This run uses the IHP SG13G2 PDK with a modified .lib file. The gates' delay, capacitance and power values were changed, so the results differ from those of the original IHP SG13G2. The other PDK files (.lef, .gds, wire RC) are unchanged.

==> config.mk <==
export PLATFORM = ihp-sg13g2
export DESIGN_NAME = nubus_master_ctrl
export DESIGN_NICKNAME = d
export VERILOG_FILES = /design/src/rtl/nubus_pkg.sv /design/src/rtl/nubus_timeout_cnt.sv /design/src/rtl/nubus_master_ctrl.sv
export SDC_FILE = /design/constraint.sdc
export NUM_CORES = 1
export LEC_CHECK = 0
export CORE_MARGIN = 20
export CORE_UTILIZATION = 40
export DETAILED_ROUTE_END_ITERATION = 10
export DONT_BUFFER_PORTS = 1
export LIB_FILES = /design/modified/sg13g2_stdcell_typ_1p20V_25C.lib
export MAX_ROUTING_LAYER = Metal4
export PLACE_DENSITY_LB_ADDON = 0.25
export SLEW_MARGIN = 20
export SYNTH_ARGS = -nofsm -noshare
export SYNTH_HDL_FRONTEND = slang
export SYNTH_SLANG_ARGS = --single-unit
==> constraint.sdc <==
create_clock -name nub_clkn -period 1.4 [get_ports nub_clkn]
set_input_delay 0.21 -clock nub_clkn [delete_from_list [all_inputs] [get_ports nub_clkn]]
set_output_delay 0.21 -clock nub_clkn [all_outputs]
set_load 0.03 [all_outputs]
==> src/rtl/nubus_pkg.sv <==
// Shared NuBus definitions: master FSM states, ACK status codes, TM encodings.
package nubus_pkg;

    // Master sequencer states
    typedef enum logic [2:0] {
        S_IDLE = 3'd0,
        S_ARB  = 3'd1,
        S_ADDR = 3'd2,
        S_DATA = 3'd3,
        S_ATTN = 3'd4
    } mst_state_e;

    // ACK status codes as sampled on TM1/TM0 (active-high), also reported to the CPU
    localparam logic [1:0] ST_COMPLETE = 2'b00;
    localparam logic [1:0] ST_ERROR    = 2'b01;
    localparam logic [1:0] ST_TIMEOUT  = 2'b10;
    localparam logic [1:0] ST_RETRY    = 2'b11;

    // Inverted TM lines when the master is not driving an address-cycle mode
    localparam logic [1:0] TM_N_IDLE = 2'b11;

    // Active-high transfer mode to the inverted form the driver expects
    function automatic logic [1:0] tm_to_n(input logic [1:0] tm);
        return ~tm;
    endfunction

endpackage

==> src/rtl/nubus_timeout_cnt.sv <==
// Loadable saturating down-counter with an expiry flag.
// Ports:
//   i_clk, i_rst     clock, synchronous active-high reset
//   i_load           load i_load_val (has priority over counting)
//   i_load_val       value loaded into the counter
//   i_en             decrement by one; holds at zero, never wraps
//   o_expired_c      counter is zero (combinational from the count register)
module nubus_timeout_cnt #(
    parameter int unsigned W = 8
) (
    input  logic         i_clk,
    input  logic         i_rst,
    input  logic         i_load,
    input  logic [W-1:0] i_load_val,
    input  logic         i_en,
    output logic         o_expired_c
);

    logic [W-1:0] r_cnt;

    // Count register: load, else saturating decrement
    always_ff @(posedge i_clk) begin
        if (i_rst) begin
            r_cnt <= '0;
        end else if (i_load) begin
            r_cnt <= i_load_val;
        end else if (i_en && (r_cnt != '0)) begin
            r_cnt <= r_cnt - W'(1);
        end
    end

    assign o_expired_c = (r_cnt == '0);

endmodule

==> src/rtl/nubus_master_ctrl.sv <==
// NuBus master transaction sequencer: arbitration, address, data/wait-for-ACK
// and locked-sequence NULL-ATTN, with ACK status decode, try-again retry and
// a local bus timeout.
// Ports:
//   nub_clkn, nub_reset          clock, synchronous active-high reset
//   cpu_valid/cpu_tm/cpu_lock    local transfer request
//   nub_grant/start/ack/tm       sampled bus and arbitration inputs
//   mst_*                        registered cycle flags for the NuBus driver
//   cpu_done/cpu_status          one-clock completion pulse with final status
module nubus_master_ctrl
    import nubus_pkg::*;
#(
    parameter int unsigned TIMEOUT   = 255,
    parameter int unsigned RETRY_MAX = 3
) (
    input  logic       nub_clkn,
    input  logic       nub_reset,
    input  logic       cpu_valid,
    input  logic [1:0] cpu_tm,
    input  logic       cpu_lock,
    input  logic       nub_grant,
    input  logic       nub_start,
    input  logic       nub_ack,
    input  logic [1:0] nub_tm,
    output logic       mst_arbcy,
    output logic       mst_adrcy,
    output logic       mst_dtacy,
    output logic       mst_owner,
    output logic       mst_locked,
    output logic       mst_tm1n,
    output logic       mst_tm0n,
    output logic       cpu_done,
    output logic [1:0] cpu_status
);

    localparam int unsigned CNT_W = ($clog2(TIMEOUT) > 8) ? $clog2(TIMEOUT) : 8;
    localparam int unsigned RET_W = (RETRY_MAX < 1) ? 1 : $clog2(RETRY_MAX + 1);

    mst_state_e       r_state;
    logic             r_owner;
    logic             r_arbcy;
    logic             r_adrcy;
    logic             r_dtacy;
    logic             r_locked;
    logic [1:0]       r_tm_n;
    logic             r_done;
    logic [1:0]       r_status;
    logic             r_busy;
    logic [1:0]       r_tm_lat;
    logic             r_lock_lat;
    logic             r_seq;
    logic [RET_W-1:0] r_retry;

    mst_state_e       w_state_nxt;
    logic             w_owner_nxt;
    logic             w_arbcy_nxt;
    logic             w_adrcy_nxt;
    logic             w_dtacy_nxt;
    logic             w_locked_nxt;
    logic [1:0]       w_tm_n_nxt;
    logic             w_done_nxt;
    logic [1:0]       w_status_nxt;
    logic             w_busy_nxt;
    logic [1:0]       w_tm_lat_nxt;
    logic             w_lock_lat_nxt;
    logic             w_seq_nxt;
    logic [RET_W-1:0] w_retry_nxt;
    logic             w_busy_eff;
    logic             w_finish;
    logic [1:0]       w_fin_status;
    logic             w_cnt_load;
    logic             w_cnt_en;
    logic             w_expired;

    // DATA-phase ACK timeout; loaded during ADDR so it expires on the TIMEOUT-th DATA clock
    nubus_timeout_cnt #(
        .W (CNT_W)
    ) u_tmo (
        .i_clk       (nub_clkn),
        .i_rst       (nub_reset),
        .i_load      (w_cnt_load),
        .i_load_val  (CNT_W'(TIMEOUT - 1)),
        .i_en        (w_cnt_en),
        .o_expired_c (w_expired)
    );

    // Another master's transaction is open; an ACK this clock ends it immediately
    assign w_busy_eff = r_busy & ~nub_ack;
    // A START wins over a coincident ACK: it opens the next transaction
    assign w_busy_nxt = (nub_start && !r_owner) ? 1'b1 : (nub_ack ? 1'b0 : r_busy);

    // Next state, bookkeeping and next registered outputs
    always_comb begin
        w_state_nxt    = r_state;
        w_owner_nxt    = r_owner;
        w_tm_lat_nxt   = r_tm_lat;
        w_lock_lat_nxt = r_lock_lat;
        w_seq_nxt      = r_seq;
        w_retry_nxt    = r_retry;
        w_done_nxt     = 1'b0;
        w_status_nxt   = r_status;
        w_cnt_load     = 1'b0;
        w_cnt_en       = 1'b0;
        w_finish       = 1'b0;
        w_fin_status   = ST_COMPLETE;

        case (r_state)
            S_IDLE: begin
                if (r_owner) begin
                    // Holding the bus after a locked transfer
                    if (cpu_valid && r_lock_lat) begin
                        w_state_nxt    = S_ADDR;
                        w_tm_lat_nxt   = cpu_tm;
                        w_lock_lat_nxt = cpu_lock;
                        w_retry_nxt    = '0;
                        w_seq_nxt      = 1'b1;
                    end else begin
                        w_state_nxt = S_ATTN;
                    end
                end else if (cpu_valid) begin
                    w_state_nxt    = S_ARB;
                    w_tm_lat_nxt   = cpu_tm;
                    w_lock_lat_nxt = cpu_lock;
                    w_retry_nxt    = '0;
                    w_seq_nxt      = 1'b0;
                end
            end
            S_ARB: begin
                if (nub_grant && !w_busy_eff && !nub_start) begin
                    w_state_nxt = S_ADDR;
                    w_owner_nxt = 1'b1;
                end
            end
            S_ADDR: begin
                w_state_nxt = S_DATA;
                w_cnt_load  = 1'b1;
            end
            S_DATA: begin
                w_cnt_en = 1'b1;
                if (nub_ack) begin
                    if ((nub_tm == ST_RETRY) && (r_retry < RET_W'(RETRY_MAX))) begin
                        w_retry_nxt = r_retry + RET_W'(1);
                        w_owner_nxt = 1'b0;
                        w_seq_nxt   = 1'b0;
                        w_state_nxt = S_ARB;
                    end else begin
                        w_finish     = 1'b1;
                        w_fin_status = nub_tm;
                    end
                end else if (w_expired) begin
                    w_finish     = 1'b1;
                    w_fin_status = ST_TIMEOUT;
                end
            end
            S_ATTN: begin
                w_state_nxt    = S_IDLE;
                w_owner_nxt    = 1'b0;
                w_seq_nxt      = 1'b0;
                w_lock_lat_nxt = 1'b0;
            end
            default: begin
                w_state_nxt = S_IDLE;
                w_owner_nxt = 1'b0;
            end
        endcase

        // Completion: keep the bus only for a clean transfer inside a locked sequence
        if (w_finish) begin
            w_done_nxt   = 1'b1;
            w_status_nxt = w_fin_status;
            w_state_nxt  = S_IDLE;
            if (!((w_fin_status == ST_COMPLETE) && (r_lock_lat || r_seq))) begin
                w_owner_nxt = 1'b0;
            end
        end

        // Cycle flags follow the state being entered so they line up with it
        w_arbcy_nxt  = (w_state_nxt == S_ARB) || (w_state_nxt == S_ATTN);
        w_adrcy_nxt  = (w_state_nxt == S_ADDR);
        w_dtacy_nxt  = (w_state_nxt == S_ADDR) || (w_state_nxt == S_ATTN);
        w_tm_n_nxt   = (w_state_nxt == S_ADDR) ? tm_to_n(w_tm_lat_nxt) : TM_N_IDLE;
        w_locked_nxt = w_owner_nxt && w_lock_lat_nxt && (w_state_nxt != S_ATTN);
    end

    // State and output registers
    always_ff @(posedge nub_clkn) begin
        if (nub_reset) begin
            r_state    <= S_IDLE;
            r_owner    <= 1'b0;
            r_arbcy    <= 1'b0;
            r_adrcy    <= 1'b0;
            r_dtacy    <= 1'b0;
            r_locked   <= 1'b0;
            r_tm_n     <= TM_N_IDLE;
            r_done     <= 1'b0;
            r_status   <= ST_COMPLETE;
            r_busy     <= 1'b0;
            r_tm_lat   <= 2'b00;
            r_lock_lat <= 1'b0;
            r_seq      <= 1'b0;
            r_retry    <= '0;
        end else begin
            r_state    <= w_state_nxt;
            r_owner    <= w_owner_nxt;
            r_arbcy    <= w_arbcy_nxt;
            r_adrcy    <= w_adrcy_nxt;
            r_dtacy    <= w_dtacy_nxt;
            r_locked   <= w_locked_nxt;
            r_tm_n     <= w_tm_n_nxt;
            r_done     <= w_done_nxt;
            r_status   <= w_status_nxt;
            r_busy     <= w_busy_nxt;
            r_tm_lat   <= w_tm_lat_nxt;
            r_lock_lat <= w_lock_lat_nxt;
            r_seq      <= w_seq_nxt;
            r_retry    <= w_retry_nxt;
        end
    end

    assign mst_arbcy  = r_arbcy;
    assign mst_adrcy  = r_adrcy;
    assign mst_dtacy  = r_dtacy;
    assign mst_owner  = r_owner;
    assign mst_locked = r_locked;
    assign mst_tm1n   = r_tm_n[1];
    assign mst_tm0n   = r_tm_n[0];
    assign cpu_done   = r_done;
    assign cpu_status = r_status;

endmodule

==> ihp-sg13g2_excerpts/config.mk <==
# Excerpt of ihp-sg13g2/config.mk
# The design's config.mk overrides what is set with ?=.
export DONT_USE_CELLS += \
sg13g2_lgcp_1 \
sg13g2_sighold \
sg13g2_slgcp_1 \
sg13g2_dfrbp_2
export MIN_ROUTING_LAYER    ?= Metal2
export MAX_ROUTING_LAYER    ?= Metal5
==> ihp-sg13g2_excerpts/tech.lef <==
# Excerpt of ihp-sg13g2/lef/sg13g2_tech.lef
LAYER Metal2
  TYPE ROUTING ;
  DIRECTION VERTICAL ;
  PITCH 0.48 ;
  WIDTH 0.20 ;
END Metal2
LAYER Metal3
  TYPE ROUTING ;
  DIRECTION HORIZONTAL ;
  PITCH 0.42 ;
  WIDTH 0.20 ;
END Metal3
LAYER Metal4
  TYPE ROUTING ;
  DIRECTION VERTICAL ;
  PITCH 0.48 ;
  WIDTH 0.20 ;
END Metal4
LAYER Metal5
  TYPE ROUTING ;
  DIRECTION HORIZONTAL ;
  PITCH 0.42 ;
  WIDTH 0.20 ;
END Metal5
# Excerpt of ihp-sg13g2/lef/sg13g2_stdcell.lef
SITE CoreSite
  CLASS CORE ;
  SIZE 0.48 BY 3.78 ;
END CoreSite
==> ihp-sg13g2_excerpts/setRC.tcl <==
# Excerpt of ihp-sg13g2/setRC.tcl
# Resistance in kohm and capacitance in pF, per um of wire. Final timing uses extracted values instead.
set_layer_rc -layer Metal2 -resistance 2.53519E-03 -capacitance 1.69121E-04
set_layer_rc -layer Metal3 -resistance 1.54329E-03 -capacitance 1.82832E-04
set_layer_rc -layer Metal4 -resistance 6.31424E-04 -capacitance 1.66454E-04
set_layer_rc -layer Metal5 -resistance 6.84051E-04 -capacitance 8.57431E-05
set_wire_rc -signal -resistance 2.07259E-03 -capacitance 1.73072E-04
set_wire_rc -clock -resistance 2.48603E-03 -capacitance 1.44812E-04
==> ihp-sg13g2_excerpts/modified/cells.lib <==
/* Modified .lib (not the original IHP SG13G2 values) */
/* Excerpt of the modified library that the flow read. It holds, for a selection of cell families,
   the type with the most instances after synthesis of run 1. It also covers part of the worst setup
   path after layout of run 1. Delay tables are given for some arcs of that path, cut to the rows
   and columns near its slews and loads. Where several tables fit an arc's edges, the slowest sets
   its delay; tables that set no delay on this path are left out. The other tables are samples, cut
   to their first index points. Other cells, attributes and tables are omitted. */
/* /design/modified/sg13g2_stdcell_typ_1p20V_25C.lib (modified) */
library (sg13g2_stdcell_typ_1p20V_25C) {
  delay_model : table_lookup;
  capacitive_load_unit (1,pf);
  leakage_power_unit : "1pW";
  time_unit : "1ns";
  voltage_unit : "1V";
  nom_voltage : 1.2;
  power_lut_template (POWER_7x7ds1) {
    variable_1 : input_transition_time;
    variable_2 : total_output_net_capacitance;
  }
  lu_table_template (TIMING_DELAY_7x7ds1) {
    variable_1 : input_net_transition;
    variable_2 : total_output_net_capacitance;
  }
  power_lut_template (passive_POWER_7x1ds1) {
    variable_1 : input_transition_time;
  }
  cell (sg13g2_a21oi_1) {
    area : 9.072;
    cell_leakage_power : 204.914;
    pin (Y) {
      direction : "output";
      function : "!((A1*A2)+B1)";
      timing () {
        related_pin : "B1";
        timing_sense : negative_unate;
        timing_type : combinational;
        when : "(A1 * !A2)";
        cell_rise (TIMING_DELAY_7x7ds1) {
          index_1 ("0.0966, 0.174");
          index_2 ("0.001, 0.0234");
          values ( \
            "0.100064, 0.298367", \
            "0.123288, 0.345412" \
          );
        }
      }
      internal_power () {
        related_pin : "B1";
        rise_power (POWER_7x7ds1) {
          index_1 ("0.0186, 0.0966, 0.174");
          index_2 ("0.001, 0.0234, 0.039");
          values ( \
            "0.00244731, 0.00293559, 0.00289055", \
            "0.00238244, 0.00266401, 0.00271643", \
            "0.00255049, 0.00258047, 0.00264541" \
          );
        }
      }
    }
    pin (A1) {
      direction : "input";
      capacitance : 0.00256183;
    }
    pin (A2) {
      direction : "input";
      capacitance : 0.00259207;
    }
    pin (B1) {
      direction : "input";
      capacitance : 0.00244655;
    }
  }
  cell (sg13g2_and2_1) {
    area : 9.072;
    cell_leakage_power : 205.039;
    pin (X) {
      direction : "output";
      function : "(A*B)";
      timing () {
        related_pin : "A";
        timing_sense : positive_unate;
        timing_type : combinational;
        cell_rise (TIMING_DELAY_7x7ds1) {
          index_1 ("0.0186, 0.0966");
          index_2 ("0.001, 0.0234, 0.039");
          values ( \
            "0.0609937, 0.124275, 0.164482", \
            "0.0906082, 0.154785, 0.194922" \
          );
        }
      }
    }
    pin (A) {
      direction : "input";
      capacitance : 0.00233916;
    }
    pin (B) {
      direction : "input";
      capacitance : 0.00233323;
    }
  }
  cell (sg13g2_buf_1) {
    area : 7.2576;
    cell_leakage_power : 121.349;
    pin (X) {
      direction : "output";
      function : "A";
      timing () {
        related_pin : "A";
        timing_sense : positive_unate;
        timing_type : combinational;
        cell_rise (TIMING_DELAY_7x7ds1) {
          index_1 ("0.0186, 0.0966");
          index_2 ("0.001, 0.0234, 0.039");
          values ( \
            "0.054671, 0.126847, 0.17478", \
            "0.0912717, 0.164151, 0.212163" \
          );
        }
      }
    }
    pin (A) {
      direction : "input";
      capacitance : 0.00201442;
    }
  }
  cell (sg13g2_dfrbpq_1) {
    area : 48.9888;
    cell_leakage_power : 638.145;
    pin (Q) {
      direction : "output";
      function : "IQ";
      timing () {
        related_pin : "CLK";
        timing_sense : non_unate;
        timing_type : rising_edge;
        cell_rise (TIMING_DELAY_7x7ds1) {
          index_1 ("0.0186, 0.0966");
          index_2 ("0.0234, 0.039, 0.0648");
          values ( \
            "0.23928, 0.286062, 0.363681", \
            "0.280478, 0.327385, 0.404618" \
          );
        }
      }
    }
    pin (CLK) {
      direction : "input";
      capacitance : 0.00304665;
      internal_power () {
        rise_power (passive_POWER_7x1ds1) {
          index_1 ("0.0186, 0.0966, 0.174");
          values ( \
            "0.0127038, 0.0122596, 0.0122899" \
          );
        }
      }
    }
    pin (D) {
      direction : "input";
      capacitance : 0.00156158;
    }
    pin (RESET_B) {
      direction : "input";
      capacitance : 0.00559533;
    }
    ff (IQ,IQN) {
      clear : "RESET_B'";
      clocked_on : "CLK";
      next_state : "D";
    }
  }
  cell (sg13g2_inv_1) {
    area : 5.4432;
    cell_leakage_power : 57.9629;
    pin (Y) {
      direction : "output";
      function : "!(A)";
      timing () {
        related_pin : "A";
        timing_sense : negative_unate;
        timing_type : combinational;
        cell_rise (TIMING_DELAY_7x7ds1) {
          index_1 ("0.0186, 0.0966, 0.174");
          index_2 ("0.001, 0.0234");
          values ( \
            "0.0250889, 0.103574", \
            "0.0485967, 0.155402", \
            "0.0603403, 0.196457" \
          );
        }
      }
    }
    pin (A) {
      direction : "input";
      capacitance : 0.00275275;
    }
  }
  cell (sg13g2_mux2_1) {
    area : 18.144;
    cell_leakage_power : 472.971;
    pin (X) {
      direction : "output";
      function : "(!S*A0)+(S*A1)";
      timing () {
        related_pin : "A0";
        timing_sense : positive_unate;
        timing_type : combinational;
        cell_rise (TIMING_DELAY_7x7ds1) {
          index_1 ("0.0186, 0.0966, 0.174");
          index_2 ("0.001, 0.0234, 0.039");
          values ( \
            "0.0832059, 0.157582, 0.204333", \
            "0.120608, 0.195335, 0.242187", \
            "0.14606, 0.221728, 0.26873" \
          );
        }
      }
    }
    pin (A0) {
      direction : "input";
      capacitance : 0.00305861;
    }
    pin (A1) {
      direction : "input";
      capacitance : 0.00317307;
    }
    pin (S) {
      direction : "input";
      capacitance : 0.00555534;
    }
  }
  cell (sg13g2_nand2_1) {
    area : 7.2576;
    cell_leakage_power : 82.8705;
    pin (Y) {
      direction : "output";
      function : "!(A*B)";
      timing () {
        related_pin : "A";
        timing_sense : negative_unate;
        timing_type : combinational;
        cell_fall (TIMING_DELAY_7x7ds1) {
          index_1 ("0.174, 0.3294, 0.6408");
          index_2 ("0.001, 0.0234, 0.039");
          values ( \
            "0.0933972, 0.285701, 0.38367", \
            "0.118334, 0.36516, 0.480091", \
            "0.153698, 0.482409, 0.629053" \
          );
        }
      }
    }
    pin (A) {
      direction : "input";
      capacitance : 0.00274163;
    }
    pin (B) {
      direction : "input";
      capacitance : 0.00282921;
    }
  }
  cell (sg13g2_nor2_1) {
    area : 7.2576;
    cell_leakage_power : 168.335;
    pin (Y) {
      direction : "output";
      function : "!(A+B)";
      timing () {
        related_pin : "A";
        timing_sense : negative_unate;
        timing_type : combinational;
        cell_rise (TIMING_DELAY_7x7ds1) {
          index_1 ("0.0186, 0.0966");
          index_2 ("0.001, 0.0234");
          values ( \
            "0.04027, 0.166", \
            "0.0629862, 0.195878" \
          );
        }
      }
    }
    pin (A) {
      direction : "input";
      capacitance : 0.00322312;
    }
    pin (B) {
      direction : "input";
      capacitance : 0.0030942;
    }
  }
  cell (sg13g2_o21ai_1) {
    area : 9.072;
    cell_leakage_power : 259.612;
    pin (Y) {
      direction : "output";
      function : "!((A1+A2)*B1)";
      timing () {
        related_pin : "A1";
        timing_sense : negative_unate;
        timing_type : combinational;
        cell_rise (TIMING_DELAY_7x7ds1) {
          index_1 ("0.0186, 0.0966");
          index_2 ("0.001, 0.0234, 0.039");
          values ( \
            "0.0634994, 0.212446, 0.314435", \
            "0.0905809, 0.24323, 0.345488" \
          );
        }
      }
      internal_power () {
        related_pin : "B1";
        rise_power (POWER_7x7ds1) {
          index_1 ("0.0186, 0.0966, 0.174");
          index_2 ("0.001, 0.0234, 0.039");
          values ( \
            "0.00155353, 0.00202463, 0.00201764", \
            "0.00141284, 0.00180812, 0.00184387", \
            "0.00154886, 0.00167542, 0.0018005" \
          );
        }
      }
    }
    pin (A1) {
      direction : "input";
      capacitance : 0.00360756;
    }
    pin (A2) {
      direction : "input";
      capacitance : 0.00357444;
    }
    pin (B1) {
      direction : "input";
      capacitance : 0.0034343;
    }
  }
  cell (sg13g2_or2_1) {
    area : 9.072;
    cell_leakage_power : 112.597;
    pin (X) {
      direction : "output";
      function : "(A+B)";
      timing () {
        related_pin : "A";
        timing_sense : positive_unate;
        timing_type : combinational;
        cell_rise (TIMING_DELAY_7x7ds1) {
          index_1 ("0.0186, 0.0966, 0.174");
          index_2 ("0.001, 0.0234");
          values ( \
            "0.054112, 0.117447", \
            "0.0897892, 0.153627", \
            "0.112797, 0.177469" \
          );
        }
      }
    }
    pin (A) {
      direction : "input";
      capacitance : 0.0029625;
    }
    pin (B) {
      direction : "input";
      capacitance : 0.00275654;
    }
  }
  cell (sg13g2_tiehi) {
    area : 7.2576;
    cell_leakage_power : 106.261;
    pin (L_HI) {
      direction : "output";
      function : "1";
    }
  }
  cell (sg13g2_xnor2_1) {
    area : 14.5152;
    cell_leakage_power : 387.586;
    pin (Y) {
      direction : "output";
      function : "!(A^B)";
    }
    pin (A) {
      direction : "input";
      capacitance : 0.00607153;
    }
    pin (B) {
      direction : "input";
      capacitance : 0.00549537;
    }
  }
  cell (sg13g2_xor2_1) {
    area : 14.5152;
    pin (X) {
      direction : "output";
      function : "(A^B)";
      timing () {
        related_pin : "B";
        timing_sense : positive_unate;
        timing_type : combinational;
        when : "!A";
        cell_fall (TIMING_DELAY_7x7ds1) {
          index_1 ("0.0966, 0.174");
          index_2 ("0.001, 0.0234, 0.039");
          values ( \
            "0.0998384, 0.155335, 0.186923", \
            "0.118755, 0.175649, 0.207615" \
          );
        }
      }
    }
    pin (A) {
      direction : "input";
      capacitance : 0.00620489;
    }
    pin (B) {
      direction : "input";
      capacitance : 0.00554646;
    }
  }
}
# results with the modified .lib
Word-level counts from Yosys, hierarchy flattened
Index checks and enable logic that the tools add are counted.
- bits in registers: 28
- bits of input ports: 11
- word-level logic and storage cells: 113
- add/subtract/negate cells: 2
- order comparisons: 1
- equality and inequality tests: 13
- multiplexer cells: 49
- bitwise gates (word level): 4
- reductions and logical operators: 28
- operators by type and width (kind ; count):
    two-way mux 2 bit ; 13
    two-way mux 1 bit ; 22
    two-way mux 3 bit ; 7
    two-way mux 8 bit ; 2
    case mux 3 bit (4 select lines) ; 1
    AND reduction 5 bit ; 2
    equality test 3 x 2 -> 1 bit, second input constant ; 3
    logical AND 1 bit ; 9
    != test 3 bit, second input constant ; 3
    zero test 8 bit ; 1
    nonzero test 8 bit ; 1
    subtractor 8 x 1 -> 8 bit, second input constant ; 1
    equality test 3 x 1 -> 1 bit, second input constant ; 2
    equality test 3 bit, second input constant ; 2
    case mux 1 bit (3 select lines) ; 2
    nonzero test 2 bit ; 3
    OR reduction 2 bit ; 3
    != test 2 bit, second input constant ; 2
    case mux 2 bit (2 select lines) ; 1
    zero test 1 bit ; 3
    zero test 3 bit ; 1
    logical OR 1 bit ; 3
    nonzero test 3 bit ; 1
    adder 2 x 1 -> 2 bit, second input constant ; 1
    other kinds (7) ; 8

Depth between registers and ports, before layout
Gate-level depths: netlist of run 1.
- depth after elaboration: 11
- depth in mapped cells: 6

Modules after synthesis
A second synthesis of run 1 with hierarchy kept.
- cell total of the unflattened synthesis: 177
- area total of the unflattened synthesis: 2844.9 um^2
- modules (own cells, without submodules) (module ; times used ; cells an instance ; area each (um^2) ; sequential area each (um^2)):
    nubus_master_ctrl ; 1 ; 114 ; 1936.0 ; 979.8
    nubus_timeout_cnt ; 1 ; 63 ; 909.0 ; 391.9

Worst setup path before layout of run 1
No wires, ideal clock.
- kind: flip-flop to flip-flop
- start: register u_tmo.r_cnt[6]
- end: register r_status[1] (netlist: cpu_status[1])
- setup time: 166 ps
- arrival: 1060 ps
- required time: 1234 ps
- path slack: 174 ps
- stages on the path, launching flop included: 5
- path buffers: 0
- cells stage by stage: dfrbpq_1 -> nor4_1 -> a21oi_2 -> nand3b_1 -> a221oi_1
- word-level cells in the longest chain between the ends: 4
- elaborated cells between the ends (all ways): 7
- RTL lines (element ; RTL line ; source):
    start: declaration ; nubus_timeout_cnt.sv:19 ; logic [W-1:0] r_cnt;
    start signal: assignment ; nubus_timeout_cnt.sv:26 ; r_cnt <= i_load_val;
    start signal: assignment ; nubus_timeout_cnt.sv:28 ; r_cnt <= r_cnt - W'(1);
    zero test 8 bit * ; nubus_timeout_cnt.sv:32 ; assign o_expired_c = (r_cnt == '0);
    two-way mux 2 bit or two-way mux 1 bit (tied branches) ; nubus_master_ctrl.sv:150 ; end else if (w_expired) begin
    two-way mux 2 bit or two-way mux 1 bit (tied branches) ; nubus_master_ctrl.sv:140 ; if (nub_ack) begin
    two-way mux 2 bit or two-way mux 1 bit (tied branches) ; nubus_master_ctrl.sv:107 ; case (r_state)
    end signal: assignment ; nubus_master_ctrl.sv:211 ; r_status <= w_status_nxt;
    end: declaration ; nubus_master_ctrl.sv:47 ; logic [1:0] r_status;
Every way passes the cells marked *; elsewhere a longest branch is shown, timed or not.
A chain may end at the register's enable or synchronous reset.

Worst setup path in the final report of run 1
- start: register r_state[1]
- end: register u_tmo.r_cnt[3]
- word-level cells in the longest chain between the ends: 4
- elaborated cells between the ends (all ways): 7
- RTL lines (element ; RTL line ; source):
    start: declaration ; nubus_master_ctrl.sv:39 ; mst_state_e r_state;
    start signal: assignment ; nubus_master_ctrl.sv:203 ; r_state <= w_state_nxt;
    equality test 3 x 2 -> 1 bit ; nubus_master_ctrl.sv:107 ;
    two-way mux 1 bit ; nubus_master_ctrl.sv:107 ;
    logical AND 1 bit ; nubus_timeout_cnt.sv:27 ; end else if (i_en && (r_cnt != '0)) begin
    nonzero test 2 bit (no source line) ; n/a ;
Several ways; a longest one is shown, not always the timed one.

Cells and area after synthesis of run 1, for the excerpt's cell types
- cells by type (cell type ; count ; area (um^2)):
    dfrbpq_1 ; 28 ; 1371.7
    a21oi_1 ; 17 ; 154.2
    nor2_1 ; 15 ; 108.9
    o21ai_1 ; 13 ; 117.9
    nand2_1 ; 11 ; 79.8
    inv_1 ; 7 ; 38.1
    and2_1 ; 4 ; 36.3
    mux2_1 ; 2 ; 36.3
    xnor2_1 ; 2 ; 29.0
    or2_1 ; 2 ; 18.1
    buf_1 ; 2 ; 14.5
    xor2_1 ; 1 ; 14.5
    tiehi ; 1 ; 7.3
    other types (19) ; 49 ; 549.7
    all cells ; 154 ; 2576.4

Worst setup path after layout of run 1, arc by arc
With extracted wires. A load is pins plus wire; the timer also models wire resistance, so a delay can differ from the table's value at that load.
- kind: flip-flop to flip-flop
- clock arrival at the launching flip-flop: 0.2118 ns
- arcs (cell type ; timing arc ; edges ; input wire delay (ns) ; slew at the input (ns) ; output load (pF) ; cell delay (ns) ; output arrival (ns)):
    dfrbpq_1 ; CLK->Q ; rise->rise ; 0.0000 ; 0.0537 ; 0.0324 ; 0.2846 ; 0.4965
    nand3b_1 ; B->Y ; rise->fall ; 0.0002 ; 0.1479 ; 0.0055 ; 0.1754 ; 0.6721
    a21oi_1 ; B1->Y ; fall->rise ; 0.0000 ; 0.1224 ; 0.0185 ; 0.2684 ; 0.9405
    nand2_1 ; A->Y ; rise->fall ; 0.0003 ; 0.2558 ; 0.0098 ; 0.1935 ; 1.1344
    xor2_1 ; B->X ; fall->fall ; 0.0000 ; 0.1509 ; 0.0032 ; 0.1185 ; 1.2529
    a21oi_1 ; A2->Y ; fall->rise ; 0.0000 ; 0.0551 ; 0.0021 ; 0.1044 ; 1.3574
- arrival: 1.3574 ns
- required time: 1.4750 ns
- path slack: 0.1176 ns

# results with the modified .lib
==> results.txt, run 1 <==
----------------------------------------------------
[Timing]
  Final min period ... 1.28 ns
  Transition time at the pin with the least slew margin ... 0.360 ns
  Crit share post-route ... 91.6%
  Unrepaired setup endpoints after global routing ... false
  Achievable clock frequency ... 780 MHz
  Count of endpoints failing setup in the final report ... 0
  Worst slew margin ... 85.6%
  Final slew viol count ... 0
  Number of failing hold endpoints at the final stage ... 0
  Worst setup skew after layout ... 0.00141 ns
  Max-fanout violation count ... 0
  TNS Setup ... 0 ns

[Die]
  Cell row count ... 20
  Die footprint ... 14500 um2
  Floorplan Core Area ... 6020 um2
  Die extent in x ... 120 um
  Tapcell Cnt ... 0
  Total I/O pin count ... 21
  Die height ... 120 um
  Effective utilization at floorplan ... 42.8%

[Clocking]
  Number of buffers inserted during clock tree synthesis ... 5
  Number of clock sinks seen by CTS ... 28
  Number of H-tree branching levels ... 2
  Setup Fix Bufs, Post-CTS ... 0
  Number of buffers added to fix hold violations after cts ... 0
  Resized cells post-CTS ... 0
  Clock tree root buffer cell ... buf_4
  Clk slew on worst S/H paths ... 0.05 ns
  Clock Tree Buf Depth ... 2
  Clock tree from TritonCTS ... built
  Insertion delay to the later sink of the worst-skew pair ... 0.21 ns

[Global routing]
  Global-route total usage across every layer ... 6.18%
  Total overflow reported by the global router ... 0
  Initial antenna violation count ... 0
  Wire length of the first global-routing pass ... 7100 um
  Vias in the first global route ... 1130
  Pin count of the biggest net entering global routing ... 24

[Detailed routing]
  Post-DR wirelength/cell ... 23.0 um
  Iteration-0 DRC Markers ... 63
  Mean number of vias per cell ... 6.13
  Number of nets with antenna violations after detailed routing ... 0
  DR vias ... 1176
  DRC violation count after routing ... 0
  Detailed-route wire length ... 4420 um
  Metal3 wirelength from detailed routing ... 1970 um
  Metal2 layer wirelength in the final routing ... 2310 um
  First-pass iteration count of the detailed router ... 4
  Wire length on Metal4 ... 140 um

[Status]
  Result of the run ... complete, no violations

[Finish]
  Final std cells w/o fill ... 192
  Number of filler cells placed in the layout ... 372
  Sequential cell area ... 1370 um2
  Antenna Diode Count ... 0
  Fin nets ... 205
  Multi-input gate area ... 1110 um2
  Synth-to-layout area growth ... 11.5%
  Layout cell share with drive strength beyond 1 ... 6.25%

[Worst hold path]
  Worst Hold Path EP ... r_tm_lat[0]
  Instance count along the most critical hold path ... 1
  Startpoint of the most critical hold path ... nub_reset
  Min-delay worst type ... in -> reg

[Yosys]
  Simple-Gate Fraction of Synth Area ... 25.8%
  Post-Syn Area ... 2580 um2
  Unique cell type count in the Yosys netlist ... 32
  Portion of netlist area occupied by mux cells ... 1.41%
  Area fraction in compound gates after synthesis ... 14.2%
  Combinational family with the most area after synthesis ... simple AND/OR/NAND/NOR gates
  Mean area per synthesized cell ... 16.7 um2
  Leading register cell type out of synthesis ... dfrbpq_1
  Number of flip-flops and latches in the synthesized netlist ... 28
  Share of synthesized area occupied by flip-flops and latches ... 53.2%
  Yosys warnings ... 1
  Post-synthesis cell count ... 154
  Post-synthesis share of cell area spent on xor and xnor gates ... 1.69%

[Run]
  Max Cap Viol ... 0

[Critical path]
  Type of element launching the critical path ... flip-flop
  Crit Reg-Reg Endpoint ... u_tmo.r_cnt[3]
  Category of the critical setup timing path ... reg -> reg
  Kind of capture point of the worst setup path ... flip-flop
  Data required time of the critical path ... 1.47 ns
  Cell count of the worst reg-to-reg path ... 5
  Worst R2R Start ... r_state[1]
  Crit path max fanout ... 6
  Data arrival time of the critical path ... 1.36 ns
  Setup slack of the most critical reg-to-reg path ... 0.12 ns

[Pwr]
  Power spent charging and discharging nets ... 263 uW
  Leakage power of the design ... 360 nW
  Sequential Power Share ... 72.3%
  Power share of the clock group ... 20.1%
  Pwr per Cell Area ... 629 nW/um2
  IR Drop Worst-Case VDD ... 4.70 mV
  Internal portion of total power ... 1.54 mW
  Combinational cell fraction of total power ... 7.6%
  Total power ... 1.81 mW
  Switching part of the total power ... 14.5%

[Place]
  Quantity of I/O buffers inserted on ports ... 0
  Final GP Congestion ... 0.580
  Detailed-placement wirelength estimate ... 3540 um
  Placed Cells ... 187

----------------------------------------------------
==> worst max-delay path, stage by stage (launching register included) <==
cell and delay (ns):
dfrbpq_1 0.28, nand3b_1 0.18, a21oi_1 0.27, nand2_1 0.19, xor2_1 0.12, a21oi_1 0.10
==> worst max-delay path by stage <==
stage,slack [ns],from,endpoint,cells past startpoint
4_1_cts,0.11,u_tmo.r_cnt[1],mst_owner,6
5_1_grt,0.008,r_retry[1],r_retry[0],4
3_5_place_dp,0.14,u_tmo.r_cnt[1],mst_owner,6
2_1_floorplan,0.17,u_tmo.r_cnt[6],cpu_status[1],4
6_report,0.12,r_state[1],u_tmo.r_cnt[3],5
3_3_place_gp,0.14,u_tmo.r_cnt[6],mst_owner,6
==> power by group through the flow <==
stage	Clock [mW]	Sequential (mW)	Combinational (mW)
after global routing	0.407	1.31	0.152
after CTS	0.379	1.30	0.135
final	0.363	1.31	0.137
after floorplan	0	1.32	0.121
after global placement	0	1.32	0.134
after detailed placement	0	1.32	0.134
==> cell type report <==
cell class                 instances  area share [%]
timing repair buffer              10            2.59
multi-input combinational        114            38.7
inverter                           7            1.33
sequential                        28            47.8
clock buffer                       5            2.53
tie                               28            7.08
==> cell families (layout without fill, tap and decap cells) <==
| logic type | count (synthesis) | in the layout |
|---|---|---|
| mux | 2 | 2 |
| other cells | 1 | 28 |
| xor+xnor | 3 | 3 |
| buf+inv | 11 | 22 |
| simple gates | 72 | 72 |
| flops | 28 | 28 |
| compound gates | 37 | 37 |
==> state kept, by name, summed over array words and instances, names as in the netlist <==
signal and count:
mst_locked 1, r_busy 1, r_seq 1, r_state 3, mst_dtacy 1, mst_arbcy 1
mst_owner 1, cpu_done 1, r_tm_lat 2, u_tmo.r_cnt 8, r_lock_lat 1, r_tm_n 2
mst_adrcy 1, r_retry 2, cpu_status 2
==> cells in the mapped netlist (all sizes together), types with 3 or more instances <==
cell / number / area (um2)
nor2: 17 / 131
nand2: 11 / 79.8
and3: 3 / 38.1
nor3: 9 / 81.6
nor2b: 10 / 90.7
and2: 4 / 36.3
dfrbpq: 28 / 1370
inv: 7 / 38.1
nand3: 4 / 36.3
buf: 4 / 47.2
a221oi: 3 / 43.5
o21ai: 13 / 118
a21oi: 18 / 169
nor4: 4 / 54.4
==> placed cells by master (no fill, tap or decap), drive strengths merged <==
master,Yosys,layout
a21o,2,2
a21oi,18,18
a221oi,3,3
a22oi,1,1
and2,4,4
and3,3,3
and4,1,1
buf,4,15
dfrbpq,28,28
inv,7,7
mux2,2,2
nand2,11,11
nand2b,2,2
nand3,4,4
nand3b,2,2
nand4,2,2
nor2,17,17
nor2b,10,10
nor3,9,9
nor4,4,4
o21ai,13,13
or2,2,2
or3,1,1
tiehi,1,28
xnor2,2,2
xor2,1,1
==> metal layers <==
layer / vias up / part of all wire (%) / track usage, %
Metal2: 528 / 52 / 11.5
Metal4: 0 / 3.2 / 0
Metal3: 36 / 44 / 6.86
Metal5: - / 0 / -
Metal1: 612 / - / -
==> stage by stage <==
step / cell area [um2] / utilization, % / hold slack, ns / setup WS (ns)
finish: 2870 / 47.7 / 0.0460 / 0.118
detailed placement: 2800 / 46.5 / 0.279 / 0.135
floorplan: 2770 / - / 0.284 / 0.174
global placement: 2800 / 46.5 / 0.281 / 0.142
CTS: 2870 / 47.7 / 0.0427 / 0.114
global route: 2870 / 47.7 / 0.0386 / 0.00799
Power figures use the tool's default switching activity.
==> inputs of run 2 (changes only) <==
- CTS_BUF_LIST: unset -> sg13g2_buf_4
- PLACE_DENSITY: unset -> 0.64
- PLACE_DENSITY_LB_ADDON: 0.25 -> unset
- clock period: 1.4 -> 1.2 ns (I/O delays scaled with it)
# results with the modified .lib
==> results.txt, run 2 (synthesized netlist as in run 1, its figures left out) <==
----------------------------------------------------
[Clocking]
  Number of buffers inserted during clock tree synthesis ... 5 (unchanged)
  Clk slew on worst S/H paths ... 0.06 ns (about the same)
  Number of clock sinks seen by CTS ... 28 (unchanged)
  Clock Tree Buf Depth ... 2 (unchanged)
  Number of buffers added to fix hold violations after cts ... 0 (unchanged)
  Clock tree root buffer cell ... buf_4
  Clock tree from TritonCTS ... built
  Insertion delay to the later sink of the worst-skew pair ... 0.22 ns (about the same)
  Number of H-tree branching levels ... 2 (unchanged)

[Detailed routing]
  Metal3 wirelength from detailed routing ... 1990 um (+1.4%)
  Detailed-route wire length ... 4760 um (+7.6%)
  Metal2 layer wirelength in the final routing ... 2620 um (+13%)
  Wire length on Metal4 ... 144 um (+2.9%)
  DRC violation count after routing ... 0 (unchanged)
  Mean number of vias per cell ... 5.77 (-5.7%)
  Number of nets with antenna violations after detailed routing ... 0 (unchanged)
  First-pass iteration count of the detailed router ... 4 (unchanged)
  Iteration-0 DRC Markers ... 100 (+59%)
  Post-DR wirelength/cell ... 22.4 um (-2.6%)
  DR vias ... 1224 (+4.1%)

[Critical path]
  Setup slack of the most critical reg-to-reg path ... 0.03 ns (-0.09 ns)
  End point of the critical path ... r_state[0]
  Worst R2R Start ... u_tmo.r_cnt[7]
  Crit path max fanout ... 5 (-1)
  Data arrival time of the critical path ... 1.27 ns (-0.09 ns)
  Cell count of the worst reg-to-reg path ... 6 (+1)
  Kind of capture point of the worst setup path ... flip-flop
  Type of element launching the critical path ... flip-flop
  Crit Reg-Reg Endpoint ... r_state[0]
  Category of the critical setup timing path ... reg -> reg
  Data required time of the critical path ... 1.30 ns (-0.17 ns)
  Critical Path Source ... u_tmo.r_cnt[7]

[Global routing]
  Vias in the first global route ... 1197 (+5.9%)
  Global-route total usage across every layer ... 6.46% (+0.27 points)
  Initial antenna violation count ... 0 (unchanged)
  Total overflow reported by the global router ... 0 (unchanged)
  Pin count of the biggest net entering global routing ... 24 (unchanged)
  Wire length of the first global-routing pass ... 7370 um (+3.8%)

[Finish]
  Final core area utilization ... 51.5% (+3.8 points)
  Number of flip-flops in the largest register ... 8 (unchanged)
  Commonest cells after routing, fill and taps aside ... tiehi (28), buf_1 (25), dfrbpq_1 (22)
  Registers with the highest flip-flop counts ... u_tmo.r_cnt x8, r_state x3
  Fin nets ... 225 (+9.8%)
  Antenna Diode Count ... 0 (unchanged)
  Most common cell after layout, fill and taps aside ... tiehi
  Number of filler cells placed in the layout ... 359 (-3.5%)
  Largest register by flop count ... u_tmo.r_cnt
  Synth-to-layout area growth ... 20.4%
  Sequential cell area ... 1380 um2 (+0.79%)
  Multi-input gate area ... 1170 um2 (+5.2%)
  Layout cell share with drive strength beyond 1 ... 17.0% (+11 points)

[Timing]
  Max-fanout violation count ... 0 (unchanged)
  Final slew viol count ... 0 (unchanged)
  Worst slew margin ... 92.0% (+6.4 points)
  Tightest hold margin ... 0.0126 ns (-0.0335 ns)
  Crit share post-route ... 97.3% (+5.7 points)
  Achievable clock frequency ... 856 MHz (+9.8%)
  Number of failing hold endpoints at the final stage ... 0 (unchanged)
  Count of endpoints failing setup in the final report ... 0 (unchanged)
  Final min period ... 1.17 ns (-0.114 ns)
  TNS Setup ... 0 ns (unchanged)
  Setup ws final ... 0.0319 ns (-0.0857 ns)
  Unrepaired setup endpoints after global routing ... true
  Transition time at the pin with the least slew margin ... 0.200 ns (-0.160 ns)
  Worst setup skew after layout ... 0.00589 ns (+0.00448 ns)

[Worst hold path]
  Min-delay worst type ... in -> reg

[Die]
  Die extent in x ... 120 um (unchanged)
  Floorplan Core Area ... 6020 um2 (unchanged)
  Tapcell Cnt ... 0 (unchanged)
  Effective utilization at floorplan ... 42.8% (unchanged)
  Die height ... 120 um (unchanged)
  Die footprint ... 14500 um2 (unchanged)
  Total I/O pin count ... 21 (unchanged)
  Cell row count ... 20 (unchanged)

[Pwr]
  Internal portion of total power ... 1.83 mW (+19%)
  Power spent charging and discharging nets ... 327 uW (+25%)
  Switching part of the total power ... 15.2% (+0.62 points)
  Combinational cell fraction of total power ... 9.3% (+1.7 points)
  Leakage power of the design ... 340 nW (-5.6%)
  Sequential Power Share ... 70.6% (-1.7 points)
  Pwr per Cell Area ... 696 nW/um2 (+11%)
  Total power ... 2.16 mW (+20%)
  IR Drop Worst-Case VDD ... 3.25 mV (-31%)
  Power share of the clock group ... 20.0% (about the same)

[Place]
  Quantity of I/O buffers inserted on ports ... 0 (unchanged)
  Detailed-placement wirelength estimate ... 3740 um (+5.5%)
  Final GP Congestion ... 0.581 (+0.16%)
  Dpl ws ... -0.00871 ns (-0.144 ns)

[Status]
  Result of the run ... complete, no violations

[Run]
  Max Cap Viol ... 0 (unchanged)

----------------------------------------------------
## run 2: how the worst min path moves through the flow
stage | slack (ns) | startpoint | endpoint | depth (start not counted)
5_1_grt | 0.0008 | nub_reset | r_tm_lat[0] | 1
3_3_place_gp | 0.25 | nub_reset | r_tm_lat[1] | 1
2_1_floorplan | 0.25 | nub_reset | mst_adrcy | 1
4_1_cts | 0.009 | nub_reset | r_tm_lat[0] | 1
6_report | 0.01 | nub_reset | r_tm_lat[0] | 1
3_5_place_dp | 0.25 | nub_reset | r_tm_lat[0] | 1
## run 2: through the flow
step	instances	area [um2]
3_3_place_gp	198	2890
3_5_place_dp	198	2890
4_1_cts	205	2980
5_1_grt	212	3100
6_report	212	3100
2_1_floorplan	181	2780
## run 2: final cells by class
type	instances	share of cell area, %
Sequential cell	28	44.6
Multi-Input combinational cell	114	37.7
Timing Repair Buffer	30	7.49
Tie cell	28	6.55
Clock buffer	5	2.34
Inverter	7	1.29
## run 2: per-layer routing
| metal | global-route usage (%) | share of wire [%] | vias to the layer above |
|---|---|---|---|
| Metal1 | - | - | 649 |
| Metal2 | 12.0 | 55 | 537 |
| Metal3 | 7.11 | 42 | 38 |
| Metal4 | 0 | 3.0 | 0 |
| Metal5 | - | 0 | - |
## run 2: power groups by stage
stage / clock (mW) / combinational [mW] / sequential (mW)
finish: 0.433 / 0.201 / 1.52
global route: 0.471 / 0.219 / 1.53
CTS: 0.443 / 0.177 / 1.52
detailed placement: 0 / 0.169 / 1.55
global placement: 0 / 0.166 / 1.54
floorplan: 0 / 0.142 / 1.54
## run 2: worst max-delay path: stages (launching register included)
cell	delay [ns]
dfrbpq_2	0.23
nor4_2	0.18
a21oi_2	0.14
nand3b_1	0.21
buf_2	0.14
buf_1	0.08
and3_1	0.07
## run 2: timing repair
action,in CTS,in global routing
endpoints found under the hold margin,0,0
setup endpoints to repair,5,19
pin swaps,5,8
gates resized for setup,3,21
setup buffers,2,7
